<file path="src/rtl/alu_cmd_sequencer_if.sv">
// Command/response handshake bundle between an upstream requester and alu_cmd_sequencer.
interface alu_cmd_sequencer_if;
    logic       cmd_valid;
    logic       cmd_ready;
    logic [3:0] cmd_a;
    logic [3:0] cmd_b;
    logic [2:0] cmd_op;
    logic       rsp_valid;
    logic       rsp_ready;
    logic [4:0] rsp_result;
    logic       rsp_zero;
    logic [2:0] rsp_op;

    modport master (
        output cmd_valid, cmd_a, cmd_b, cmd_op, rsp_ready,
        input  cmd_ready, rsp_valid, rsp_result, rsp_zero, rsp_op
    );

    modport slave (
        input  cmd_valid, cmd_a, cmd_b, cmd_op, rsp_ready,
        output cmd_ready, rsp_valid, rsp_result, rsp_zero, rsp_op
    );
endinterface

</file>
<file path="src/rtl/alu_cmd_sequencer.sv">
// Queues ALU commands in a 4-deep FIFO and sequences them one at a time through a
// registered downstream alu_4bit, returning each result over a valid/ready response.
module alu_cmd_sequencer (
    input  logic                      clk,
    input  logic                      rst_n,
    alu_cmd_sequencer_if.slave        bus,
    output logic [3:0]                alu_a,
    output logic [3:0]                alu_b,
    output logic [2:0]                alu_op_code,
    input  logic [4:0]                alu_result,
    input  logic                      alu_zero_flag,
    output logic                      err_illegal,
    output logic                      busy
);
    localparam logic [2:0] OP_ILLEGAL = 3'b111;

    typedef struct packed {
        logic [3:0] a;
        logic [3:0] b;
        logic [2:0] op;
    } cmd_t;

    typedef enum logic [1:0] {IDLE, EXEC, CAPTURE, RESP} state_t;

    state_t     state;
    cmd_t       fifo_mem [4];
    logic [1:0] wr_ptr;
    logic [1:0] rd_ptr;
    logic [2:0] count;
    cmd_t       head;
    logic       push;
    logic       pop;

    logic       rsp_valid_q;
    logic [4:0] rsp_result_q;
    logic       rsp_zero_q;
    logic [2:0] rsp_op_q;

    // Ready depends only on the registered count, so a full FIFO never writes through on a pop.
    assign bus.cmd_ready = (count != 3'd4);
    assign push          = bus.cmd_valid && bus.cmd_ready;
    assign pop           = (state == IDLE) && (count != 3'd0);
    assign head          = fifo_mem[rd_ptr];

    assign bus.rsp_valid  = rsp_valid_q;
    assign bus.rsp_result = rsp_result_q;
    assign bus.rsp_zero   = rsp_zero_q;
    assign bus.rsp_op     = rsp_op_q;
    assign busy           = (state != IDLE) || (count != 3'd0);

    always_ff @(posedge clk or negedge rst_n) begin
        if (!rst_n) begin
            for (int i = 0; i < 4; i++) fifo_mem[i] <= '0;
            wr_ptr <= '0;
            rd_ptr <= '0;
            count  <= '0;
        end else begin
            if (push) begin
                fifo_mem[wr_ptr] <= '{a: bus.cmd_a, b: bus.cmd_b, op: bus.cmd_op};
                wr_ptr           <= wr_ptr + 2'd1;
            end
            if (pop) rd_ptr <= rd_ptr + 2'd1;
            case ({push, pop})
                2'b10:   count <= count + 3'd1;
                2'b01:   count <= count - 3'd1;
                default: count <= count;
            endcase
        end
    end

    always_ff @(posedge clk or negedge rst_n) begin
        if (!rst_n) begin
            state        <= IDLE;
            alu_a        <= '0;
            alu_b        <= '0;
            alu_op_code  <= '0;
            rsp_valid_q  <= 1'b0;
            rsp_result_q <= '0;
            rsp_zero_q   <= 1'b0;
            rsp_op_q     <= '0;
            err_illegal  <= 1'b0;
        end else begin
            err_illegal <= 1'b0;
            case (state)
                IDLE: begin
                    if (pop) begin
                        // Illegal opcodes are dropped without touching the ALU operands.
                        if (head.op == OP_ILLEGAL) begin
                            err_illegal <= 1'b1;
                        end else begin
                            alu_a       <= head.a;
                            alu_b       <= head.b;
                            alu_op_code <= head.op;
                            state       <= EXEC;
                        end
                    end
                end
                EXEC: state <= CAPTURE;
                CAPTURE: begin
                    rsp_result_q <= alu_result;
                    rsp_zero_q   <= alu_zero_flag;
                    rsp_op_q     <= alu_op_code;
                    rsp_valid_q  <= 1'b1;
                    state        <= RESP;
                end
                RESP: begin
                    if (bus.rsp_ready) begin
                        rsp_valid_q <= 1'b0;
                        state       <= IDLE;
                    end
                end
                default: state <= IDLE;
            endcase
        end
    end
endmodule

</file>
<file path="src/flat_wrapper.sv">
// flat-port wrapper written by rule: the top's interface ports become plain ports
module alu_cmd_sequencer_flat 
  (clk, rst_n, alu_a, alu_b, alu_op_code, alu_result, alu_zero_flag, err_illegal, busy, bus_cmd_valid, bus_cmd_a, bus_cmd_b, bus_cmd_op, bus_rsp_ready, bus_cmd_ready, bus_rsp_valid, bus_rsp_result, bus_rsp_zero, bus_rsp_op);
  alu_cmd_sequencer_if bus_i ();
  input  logic clk;
  input  logic rst_n;
  output logic [3:0] alu_a;
  output logic [3:0] alu_b;
  output logic [2:0] alu_op_code;
  input  logic [4:0] alu_result;
  input  logic alu_zero_flag;
  output logic err_illegal;
  output logic busy;
  input wire logic [$bits(bus_i.cmd_valid)-1:0] bus_cmd_valid;
  input wire logic [$bits(bus_i.cmd_a)-1:0] bus_cmd_a;
  input wire logic [$bits(bus_i.cmd_b)-1:0] bus_cmd_b;
  input wire logic [$bits(bus_i.cmd_op)-1:0] bus_cmd_op;
  input wire logic [$bits(bus_i.rsp_ready)-1:0] bus_rsp_ready;
  output wire logic [$bits(bus_i.cmd_ready)-1:0] bus_cmd_ready;
  output wire logic [$bits(bus_i.rsp_valid)-1:0] bus_rsp_valid;
  output wire logic [$bits(bus_i.rsp_result)-1:0] bus_rsp_result;
  output wire logic [$bits(bus_i.rsp_zero)-1:0] bus_rsp_zero;
  output wire logic [$bits(bus_i.rsp_op)-1:0] bus_rsp_op;
  assign bus_i.cmd_valid = bus_cmd_valid;
  assign bus_i.cmd_a = bus_cmd_a;
  assign bus_i.cmd_b = bus_cmd_b;
  assign bus_i.cmd_op = bus_cmd_op;
  assign bus_i.rsp_ready = bus_rsp_ready;
  assign bus_cmd_ready = bus_i.cmd_ready;
  assign bus_rsp_valid = bus_i.rsp_valid;
  assign bus_rsp_result = bus_i.rsp_result;
  assign bus_rsp_zero = bus_i.rsp_zero;
  assign bus_rsp_op = bus_i.rsp_op;
  alu_cmd_sequencer u_core (.clk(clk), .rst_n(rst_n), .bus(bus_i), .alu_a(alu_a), .alu_b(alu_b), .alu_op_code(alu_op_code), .alu_result(alu_result), .alu_zero_flag(alu_zero_flag), .err_illegal(err_illegal), .busy(busy));
endmodule
</file>
<file path="config.mk">
export PLATFORM = ihp-sg13g2
export DESIGN_NAME = alu_cmd_sequencer_flat
export DESIGN_NICKNAME = d
export VERILOG_FILES = /design/src/rtl/alu_cmd_sequencer_if.sv /design/src/rtl/alu_cmd_sequencer.sv /design/src/flat_wrapper.sv
export SDC_FILE = /design/constraint.sdc
export NUM_CORES = 1
export LEC_CHECK = 0
export ABC_AREA = 1
export BUFFER_PORTS_ARGS = -buffer_cell sg13g2_buf_2
export CAP_MARGIN = 20
export CORE_MARGIN = 17
export CORE_UTILIZATION = 35
export DETAILED_ROUTE_END_ITERATION = 6
export RECOVER_POWER = 100
export SYNTH_ARGS = -nofsm -noshare
export SYNTH_HDL_FRONTEND = slang
export SYNTH_SLANG_ARGS = --single-unit
</file>
<file path="constraint.sdc">
create_clock -name clk -period 2.2 [get_ports clk]
set_input_delay 0.44 -clock clk [delete_from_list [all_inputs] [get_ports clk]]
set_output_delay 0.44 -clock clk [all_outputs]
set_load 0.01 [all_outputs]
</file>
==> metrics.txt, run 1 <==
GRT Total Usage 5.33%; Post-CTS Hold Fix Bufs 0; Final Slew Violations 0; Initial Utilization 36.7%; sequential share of power 57.4%; core area 17100 um^2; final setup skew 3.33 ps; DR WL/cell 23.7 um; mapped cell area 6290 um^2; WHS Endpoint u_core.wr_ptr[0]; H-tree Lvls 4; WP data arrival 1770 ps; count leader, synth nand2_1; CP Capture Type flop; gpl congestion 0.461; HP Class flop to flop; Max rail drop VDD 0.00715 V; number of failing hold endpoints at the final stage 0; Comb power frac 24.9%; clock network power share 17.6%; worst skew pair latency 330 ps; Int Power 3.78 mW; fin util 40.6%; area fraction of the dominant cell type after synthesis 58.4%; # DRC 0; Die Span Y 168 um; Post-Synthesis Cells 359; reg2reg setup slack 650 ps; num ports 45; Die X 168 um; CTS buffer count 17; post-route setup TNS 0 ps; number of global-route vias before repair 2803; Pre-Repair DR Iteration Count 4; CTS tree done; worst-case reg-to-reg path depth 11; most used cell, CP nand2_1; Hold Path Origin u_core.wr_ptr[0]; Critical Path, Cell by Cell buf_1 -> inv_8 -> buf_1 -> nand2_1 -> nor2b_1 -> nor2_1 -> nand3_1 -> nand2_1 -> buf_1 -> nand2_1 -> nand2_1; dpl hpwl 8180 um; crit path time final 1550 ps; Port Buffer Count 44; CTS Buffer Depth 2; # diodes 0; CP top delay family simple AND/OR/NAND/NOR gates; Post-Place Cells 422; max-cap viol count 0; clock slew at reported path FFs 30 ps; CP Launch Type flop; RSZ-0062 raised after global routing false; max-fanout violation count 1; Filler cells 1096; crit path buf inv count 4; ys flop type dfrbpq_1; CTS root buf buf_4; failing checks fanout limit; Synth Warn # 1; NetSw 1.36 mW; 1st-iter DRT viols 91; num rows 34; nets 462; r2r startpoint u_core.rd_ptr[0]; Syn-to-layout area delta 10.7%; part of the cycle the worst path needs 70.5%; Worst Hold Depth 1; worst slack, placed 715 ps; Slowest-stage cell, CP dfrbpq_1; CTS resizes 0; CTS sink cnt 75; slowest stage delay, CP 200 ps; FF+latch count, synth 75; postcts setup bufs 0; final std cells w/o fill 444; largest net degree at the start of global routing 17; die area 28200 um^2; Critical Path RT 2420 ps; gr ovfl total 0; FF-to-FF End u_core.alu_b[1]; Routed WL 10500 um; Pwr Total 5.14 mW; PD cells 739 nW/um^2; Slew @ Worst Pin 396 ps; dominant cell type by area after synthesis dfrbpq_1; Unique masters post-synth 23; Net Count, Synth 380; Crit. path cell count 11; fmax 645 MHz; CP Max Fanout 7; synth top area cells dfrbpq_1 (58%), nand2_1 (11%), o21ai_1 (7.4%), a21oi_1 (2.7%), nand2_2 (2.6%); post-route setup slack 649 ps; Routed Antenna Nets 0; commonest cells in the netlist nand2_1 (96), dfrbpq_1 (75), o21ai_1 (51); Switching Share 26.4%; n_taps 0; Leakage Power 666 nW; via/cell ratio 5.94; global-route wire length before repair 17100 um; final setup fails 0; status finished with violations; proportion of layout cells with a drive suffix above 1 10.6%; via count 2636; sequential share of the synthesized area 58.4%; Avg Cell Area, Syn 17.5 um^2; WS Path Type flop to flop; Slew headroom 84.2%; initial antenna violation count 0
metrics by stage:
stage / area (um^2) / hold WS (ps)
after floorplan: 6290 / 260
after global placement: 6640 / 272
after detailed placement: 6640 / 277
after CTS: 7060 / 281
after global routing: 6960 / 264
final: 6960 / 278
cell families (layout without fill, tap and decap cells):
logic type / count (synthesis) / count (layout) / share of synthesized area [%]
buffers and inverters: 47 / 132 / 7.93
multiplexers: 6 / 6 / 1.73
XOR/XNOR: 7 / 7 / 1.62
AND/OR/NAND/NOR: 143 / 143 / 18.1
flip-flops: 75 / 75 / 58.4
AO/OA/AOI/OAI: 81 / 81 / 12.2
routing by layer:
| metal | vias up | wire, um | global-route usage (%) |
|---|---|---|---|
| Metal4 | 0 | 55 | 0 |
| Metal3 | 14 | 5140 | 9.22 |
| Metal1 | 1398 | - | - |
| Metal2 | 1224 | 5300 | 12.4 |
| Metal5 | - | 0 | 0 |
final cells by class:
class                      instances  area [um^2]  share of cell area [%]
inverter                          27          163                    2.35
clock buffer                      17          392                    5.63
multi-input combinational        237         2070                    29.7
timing repair buffer              83          637                    9.15
clock inverter                     5         27.2                   0.391
sequential                        75         3670                    52.8
registers in the layout, indices dropped and copies added, names as in the netlist:
register               flops
u_core.rd_ptr              2
u_core.alu_op_code         3
u_core.fifo_mem           44
u_core.err_illegal         1
u_core.count               3
u_core.bus.rsp_valid       1
u_core.wr_ptr              2
u_core.state               2
u_core.alu_b               4
u_core.alu_a               4
u_core.bus.rsp_zero        1
u_core.bus.rsp_result      5
u_core.bus.rsp_op          3
worst reg2reg max path, stage delays in order (launching register included):
cell and delay, ps:
dfrbpq_1 200, buf_1 190, inv_8 50, buf_1 140, nand2_1 70, nor2b_1 80
nor2_1 80, nand3_1 140, nand2_1 180, buf_1 180, nand2_1 90, nand2_1 40
cell usage in the layout, fill, tap and decap left out, drive strengths merged:
cell type,synthesis,final
buf,20,100
nand2,111,111
a22oi,8,8
inv,27,32
nand3,11,11
dfrbpq,75,75
nor2b,6,6
xnor2,7,7
nor2,13,13
o21ai,51,51
mux2,6,6
a21oi,22,22
nand4,1,1
and2,1,1
how the worst max path moves through the flow:
stage	startpoint	end	slack, ps
6_report	u_core.rd_ptr[0]	u_core.alu_b[1]	650
4_1_cts	u_core.rd_ptr[0]	u_core.alu_b[1]	700
5_1_grt	u_core.rd_ptr[0]	u_core.alu_b[1]	460
3_5_place_dp	bus_cmd_valid	u_core.fifo_mem[19]	710
2_1_floorplan	bus_cmd_valid	u_core.fifo_mem[33]	1190
3_3_place_gp	bus_cmd_valid	u_core.fifo_mem[20]	740
power groups by stage:
stage	clock network [mW]	registers (mW)	logic (mW)
floorplan	0	2.95	1.02
global placement	0	2.97	1.32
detailed placement	0	2.98	1.35
CTS	0.925	2.97	1.36
global route	0.980	3.00	1.46
finish	0.906	2.95	1.28
Note: power is estimated with default switching activity, not from simulation.
==> run 2, diff against run 1 <==
Settings changed: ABC_AREA 1 to 0.
Clock period 2.2 ns to 1.4 ns, I/O delays scaled along.
==> run 2 against run 1 <==
Net effect:
- the flow still finishes with violations (fanout limit)
- wire length fell by 12%
- count of clock-buffer cells in the layout unchanged
- cell area decreased by 3.2%
- via count shrank 29%
- die area down 5.4%
- first-iteration DRC count fell by 3.3%
- critical path depth fell by 7
- largest cell class unchanged
- largest power group unchanged
==> metrics.txt, run 2 <==
# diodes 0 (unchanged); RSZ-0062 raised after global routing false; part of the cycle the worst path needs 93.9%; Die Span Y 163 um (-2.7%); status finished with violations; DR WL/cell 30.9 um (+31%); most common cell after layout, fill and taps aside dfrbpq_1; WP data arrival 1030 ps (-740 ps); CP Launch Type flop; Net Count, Synth 232 (-39%); Comb power frac 25.9% (+1.0 points); num rows 33 (-2.9%); CP startpoint u_core.count[0]; reg2reg setup slack 140 ps (-510 ps); via/cell ratio 6.30 (+6.0%); global-route wire length before repair 14700 um (-14%); PD cells 1250 nW/um^2 (+70%); slowest stage delay, CP 220 ps (+20 ps); Initial Utilization 36.4% (-0.25 points); post-route setup TNS 0 ps (unchanged); postcts setup bufs 0 (unchanged); dpl hpwl 6850 um (-16%); clock network power share 16.9% (-0.7 points); number of flip-flops in the largest register 44 (unchanged); initial antenna violation count 0 (unchanged); num ports 45 (unchanged); 1st-iter DRT viols 88 (-3.3%); Critical Path RT 1120 ps (-1300 ps); CTS root buf buf_4; r2r startpoint u_core.count[0]; ys flop type dfrbpq_1; commonest cells in the netlist dfrbpq_1 (75), mux2_1 (51), nor2_1 (12); CTS Buffer Depth 2 (unchanged); Routed WL 9210 um (-12%); DR WL Metal4 7 um (-87%); proportion of layout cells with a drive suffix above 1 18.1% (+7.5 points); number of failing hold endpoints at the final stage 0 (unchanged); worst-case reg-to-reg path depth 6 (-5); Metal3 WL 3960 um (-23%); Pre-Repair DR Iteration Count 4 (unchanged); FF-to-FF End u_core.fifo_mem[2]; number of global-route vias before repair 2137 (-24%); Syn-to-layout area delta 14.8%; CTS buffer count 17 (unchanged); # DRC 0 (unchanged); Synth Warn # 1 (unchanged); Slew @ Worst Pin 244 ps (-152 ps); Routed Antenna Nets 0 (unchanged); area fraction of the dominant cell type after synthesis 62.6% (+4.2 points); final setup fails 0 (unchanged); max-fanout violation count 1 (unchanged); Die X 163 um (-2.7%); CTS resizes 0 (unchanged); die area 26700 um^2 (-5.4%); synth top area cells dfrbpq_1 (63%), mux2_1 (16%), mux4_1 (7.1%), mux2_2 (3.7%), nor2_1 (1.5%); H-tree Lvls 4 (unchanged); count leader, synth dfrbpq_1; mapped cell area 5870 um^2 (-6.7%); Worst Hold Depth 2 (+1); nets 316 (-32%); largest net degree at the start of global routing 17 (unchanged); crit path time final 1310 ps; Switching Share 21.3% (-5.1 points); Hold Path Origin alu_result[1]; clock slew at reported path FFs 30 ps (about the same); failing checks fanout limit; Int Power 6.63 mW (+75%); WHS Endpoint u_core.bus.rsp_result[1]; CP Max Fanout 6 (-1); sequential share of the synthesized area 62.6% (+4.2 points); Port Buffer Count 44 (unchanged); most frequent cells in the layout dfrbpq_1 (75), mux2_1 (51), buf_1 (51); Slowest-stage cell, CP dfrbpq_1; fin util 41.8% (+1.2 points); GRT Total Usage 5.10% (-0.23 points); HP Class input port to flop; max-cap viol count 0 (unchanged); FF+latch count, synth 75 (unchanged); Metal2 WL 5240 um (-1.3%); CP Capture Type output port; gpl congestion 0.454 (-1.4%); CTS sink cnt 75 (unchanged); fmax 761 MHz; Unique masters post-synth 24 (+4.3%); Avg Cell Area, Syn 27.8 um^2 (+59%); Slew headroom 90.3% (+6.1 points); WS Path Type flop to output port; Leakage Power 628 nW (-5.7%); Max rail drop VDD 0.0166 V (+130%); Critical Path, Cell by Cell or2_2 -> nor3_1 -> nand2b_1 -> buf_1; final setup skew 3.50 ps (+0.172 ps); Final Slew Violations 0 (unchanged); Post-Synthesis Cells 211 (-41%); Post-CTS Hold Fix Bufs 0 (unchanged); NetSw 1.80 mW (+33%); CTS tree done; gr ovfl total 0 (unchanged); core area 16100 um^2 (-6.1%); dominant cell type by area after synthesis dfrbpq_1; sequential share of power 57.2% (-0.2 points); worst skew pair latency 330 ps (about the same); via count 1876 (-29%); Largest Register u_core.fifo_mem; n_taps 0 (unchanged)
==> run 2: changes by cell type after synthesis, sizes merged, moves of 4 or more <==
cell and delta:
a21oi -18, a22oi -8, buf -12, inv -24
mux2 +56, mux4 +11, nand2 -101, nand2b +4
nand3 -9, nor2b -4, o21ai -48
==> run 2: layout make-up <==
type	count	area, um^2
Multi-Input combinational cell	125	2060
Inverter	3	16.3
Clock inverter	5	27.2
Sequential cell	75	3670
Fill cell	960	9370
Timing Repair Buffer	73	570
Clock buffer	17	392
==> run 2: cell families (layout without fill, tap and decap cells) <==
kind of cell,Yosys count,count (layout),share of synthesized area (%)
AOI/OAI and AO/OA,9,9,1.55
xor gates and xnor gates,7,7,1.73
buffers and inverters,11,98,2.29
DFF,75,75,62.6
muxes,73,73,26.7
and+or+nand+nor,36,36,5.13
==> run 2: per-layer routing <==
layer	global-route usage, %	part of all wire [%]	up-vias
Metal3	7.91	43	6
Metal1	-	-	996
Metal4	0	0.076	0
Metal2	13.0	57	874
Metal5	0	0	-
==> run 2: stage by stage <==
step	instances	hold slack (ps)	power (mW)	setup WS (ps)	area [um^2]
global placement	276	290	7.12	205	6390
finish	298	137	8.43	85.5	6740
global route	298	108	8.90	15.6	6740
CTS	298	114	8.62	78.6	6810
detailed placement	276	289	7.16	188	6390
floorplan	211	271	6.48	263	5870
==> run 2: how the worst max path moves through the flow <==
stage	endpoint	slack [ps]	cells past startpoint
floorplan	u_core.fifo_mem[33]	260	6
global placement	u_core.fifo_mem[21]	210	6
detailed placement	u_core.fifo_mem[19]	190	6
CTS	busy	80	4
global route	u_core.fifo_mem[6]	20	6
finish	busy	90	4
==> run 2: power groups by stage <==
stage               Clock, mW  Combinational (mW)  Sequential (mW)
detailed placement          0                2.29             4.87
floorplan                   0                1.72             4.76
global placement            0                2.26             4.87
CTS                      1.46                2.31             4.85
global route             1.55                2.41             4.94
finish                   1.43                2.18             4.83
==> run 2: worst max-delay path, delay by kind of cell, from the launching register on <==
kind	cells	cell delay, ps
flip-flops	1	220
buffers and inverters	1	100
AND/OR/NAND/NOR	3	380
==> run 3, diff against run 2 <==
Settings changed: GPL_TIMING_DRIVEN from default to 0, PLACE_DENSITY_LB_ADDON from default to 0.25, SETUP_SLACK_MARGIN from default to 0.5.
==> run 3 against run 2 <==
Net effect:
- the flow still finishes with violations (fanout limit)
- register-to-register slack got worse by 40 ps
- sequential cell count unchanged
- non-clock buffer count up 80
- sequential share of layout area decreased by 8.2 points
- die area unchanged
- cell count up 30%
- hold slack better by 1.6 ps
- critical path depth is 9 higher
- first-iteration DRC count did not move
- combinational power grew 51%
- via count increased by 18%
- cell area rose by 18%
- critical endpoint is now u_core.count[2]
==> metrics.txt, run 3 (synthesis results as in run 2) <==
Syn-to-layout area delta 35.7%; gr ovfl total 0 (unchanged); number of global-route vias before repair 2358 (+10%); DR WL/cell 28.2 um (-8.6%); WP data arrival 1500 ps (+470 ps); proportion of layout cells with a drive suffix above 1 26.8% (+8.7 points); worst-case reg-to-reg path depth 13 (+7); Worst Hold Depth 2 (unchanged); CTS buffer count 17 (unchanged); H-tree Lvls 4 (unchanged); worst slack, placed -230 ps (-419 ps); Max rail drop VDD 0.0146 V (-12%); PD cells 1210 nW/um^2 (-3.2%); die area 26700 um^2 (unchanged); number of flip-flops in the largest register 44 (unchanged); HP Class input port to flop; CP startpoint u_core.count[0]; part of the cycle the worst path needs 93.1% (-0.75 points); Initial Utilization 36.4% (unchanged); post-route setup slack 95.9 ps (+10.5 ps); CP Capture Type flop; # diodes 0 (unchanged); dpl hpwl 7070 um (+3.2%); via count 2218 (+18%); Leakage Power 572 nW (-9.0%); nets 396 (+25%); global-route wire length before repair 16800 um (+14%); most common cell after layout, fill and taps aside buf_1; CP endpoint u_core.count[2]; r2r startpoint u_core.count[0]; CTS sink cnt 75 (unchanged); Post-CTS Hold Fix Bufs 0 (unchanged); CP Launch Type flop; core area 16100 um^2 (unchanged); FF-to-FF End u_core.count[2]; 1st-iter DRT viols 88 (unchanged); CTS tree done; Metal2 WL 6210 um (+19%); number of failing hold endpoints at the final stage 0 (unchanged); worst skew pair latency 330 ps (about the same); CP Max Fanout 4 (-2); Final Slew Violations 0 (unchanged); final std cells w/o fill 388 (+30%); n_taps 0 (unchanged); status finished with violations; Pwr Total 9.64 mW (+14%); GRT Total Usage 5.75% (+0.65 points); failing checks fanout limit; gpl congestion 0.452 (-0.44%); initial antenna violation count 0 (unchanged); DR WL Metal4 124 um (+1700%); hold_ws 139 ps (+1.63 ps); fmax 767 MHz (+0.80%); Pre-Repair DR Iteration Count 4 (unchanged); Slew headroom 90.1% (-0.20 points); largest net degree at the start of global routing 17 (unchanged); reg2reg setup slack 100 ps (-40 ps); final setup skew 3.45 ps (-0.0430 ps); CTS Buffer Depth 2 (unchanged); WS Path Type flop to flop; RSZ-0062 raised after global routing true; num rows 33 (unchanged); Largest Register u_core.fifo_mem; Routed Antenna Nets 0 (unchanged); Slew @ Worst Pin 249 ps (+4.94 ps); # DRC 0 (unchanged); final setup fails 0 (unchanged); Critical Path RT 1590 ps (+470 ps); Die Span Y 163 um (unchanged); Metal3 WL 4620 um (+16%); via/cell ratio 5.72 (-9.2%); most frequent cells in the layout buf_1 (107), dfrbpq_1 (68), mux2_1 (51); crit path time final 1300 ps (-10.5 ps); Port Buffer Count 44 (unchanged); max-fanout violation count 1 (unchanged); CTS root buf buf_4; clock slew at reported path FFs 30 ps (about the same); Post-Place Cells 274 (-0.72%); max-cap viol count 0 (unchanged); Routed WL 11000 um (+19%); num ports 45 (unchanged); Die X 163 um (unchanged)
## run 3: cell types whose count changed in the layout (fill, tap and decap cells not counted), sizes merged
cell and delta:
buf +90
## run 3: per-layer routing
metal | GRT usage (%) | vias up | share of wire, %
Metal5 | 0 | - | 0
Metal4 | 0 | 0 | 1.1
Metal3 | 8.97 | 21 | 42
Metal2 | 14.6 | 1023 | 57
Metal1 | - | 1174 | -
## run 3: layout make-up
type                            count  area [um^2]
Inverter                            3         16.3
Fill cell                         897         8150
Buffer                              8          158
Clock inverter                      5         27.2
Sequential cell                    75         3690
Multi-Input combinational cell    125         2100
Clock buffer                       27          464
Timing Repair Buffer              145         1500
## run 3: worst min path at each step
stage | start | end | slack, ps
after floorplan | u_core.count[1] | u_core.count[1] | 270
after global placement | u_core.count[1] | u_core.count[1] | 280
final | alu_result[0] | u_core.bus.rsp_result[0] | 140
after CTS | alu_result[1] | u_core.bus.rsp_result[1] | 120
after detailed placement | u_core.count[1] | u_core.count[1] | 280
after global routing | alu_zero_flag | u_core.bus.rsp_zero | 110
## run 3: through the flow
stage	cell area (um^2)	TNS (ps)	util [%]
after floorplan	5890	0	-
after global placement	6290	-5290	39.1
after detailed placement	6430	-6690	39.9
after CTS	7710	0	47.9
after global routing	7960	-8.72	49.4
final	7960	0	49.4
## run 3: power breakdown
group / internal, mW / switching, mW
Clock: 0.951 / 0.599
Sequential: 4.41 / 0.387
Combinational: 2.13 / 1.16
Total: 7.49 / 2.15
## run 3: worst max-delay path: stages, from the launching register on
cell and delay, ps:
dfrbpq_2 190, or2_2 100, buf_1 80, buf_1 70, buf_1 70, buf_1 80, buf_1 70, buf_1 60
buf_1 70, buf_1 70, buf_1 70, buf_1 70, nand2_1 50, a221oi_1 120
## run 3: timing repair
item                                    4_1_cts  5_1_grt
setup buffers                                52       30
endpoints found under the setup margin       90      102
pin swaps                                     8        7
endpoints found under the hold margin         0        0
gates resized for setup                      55       29
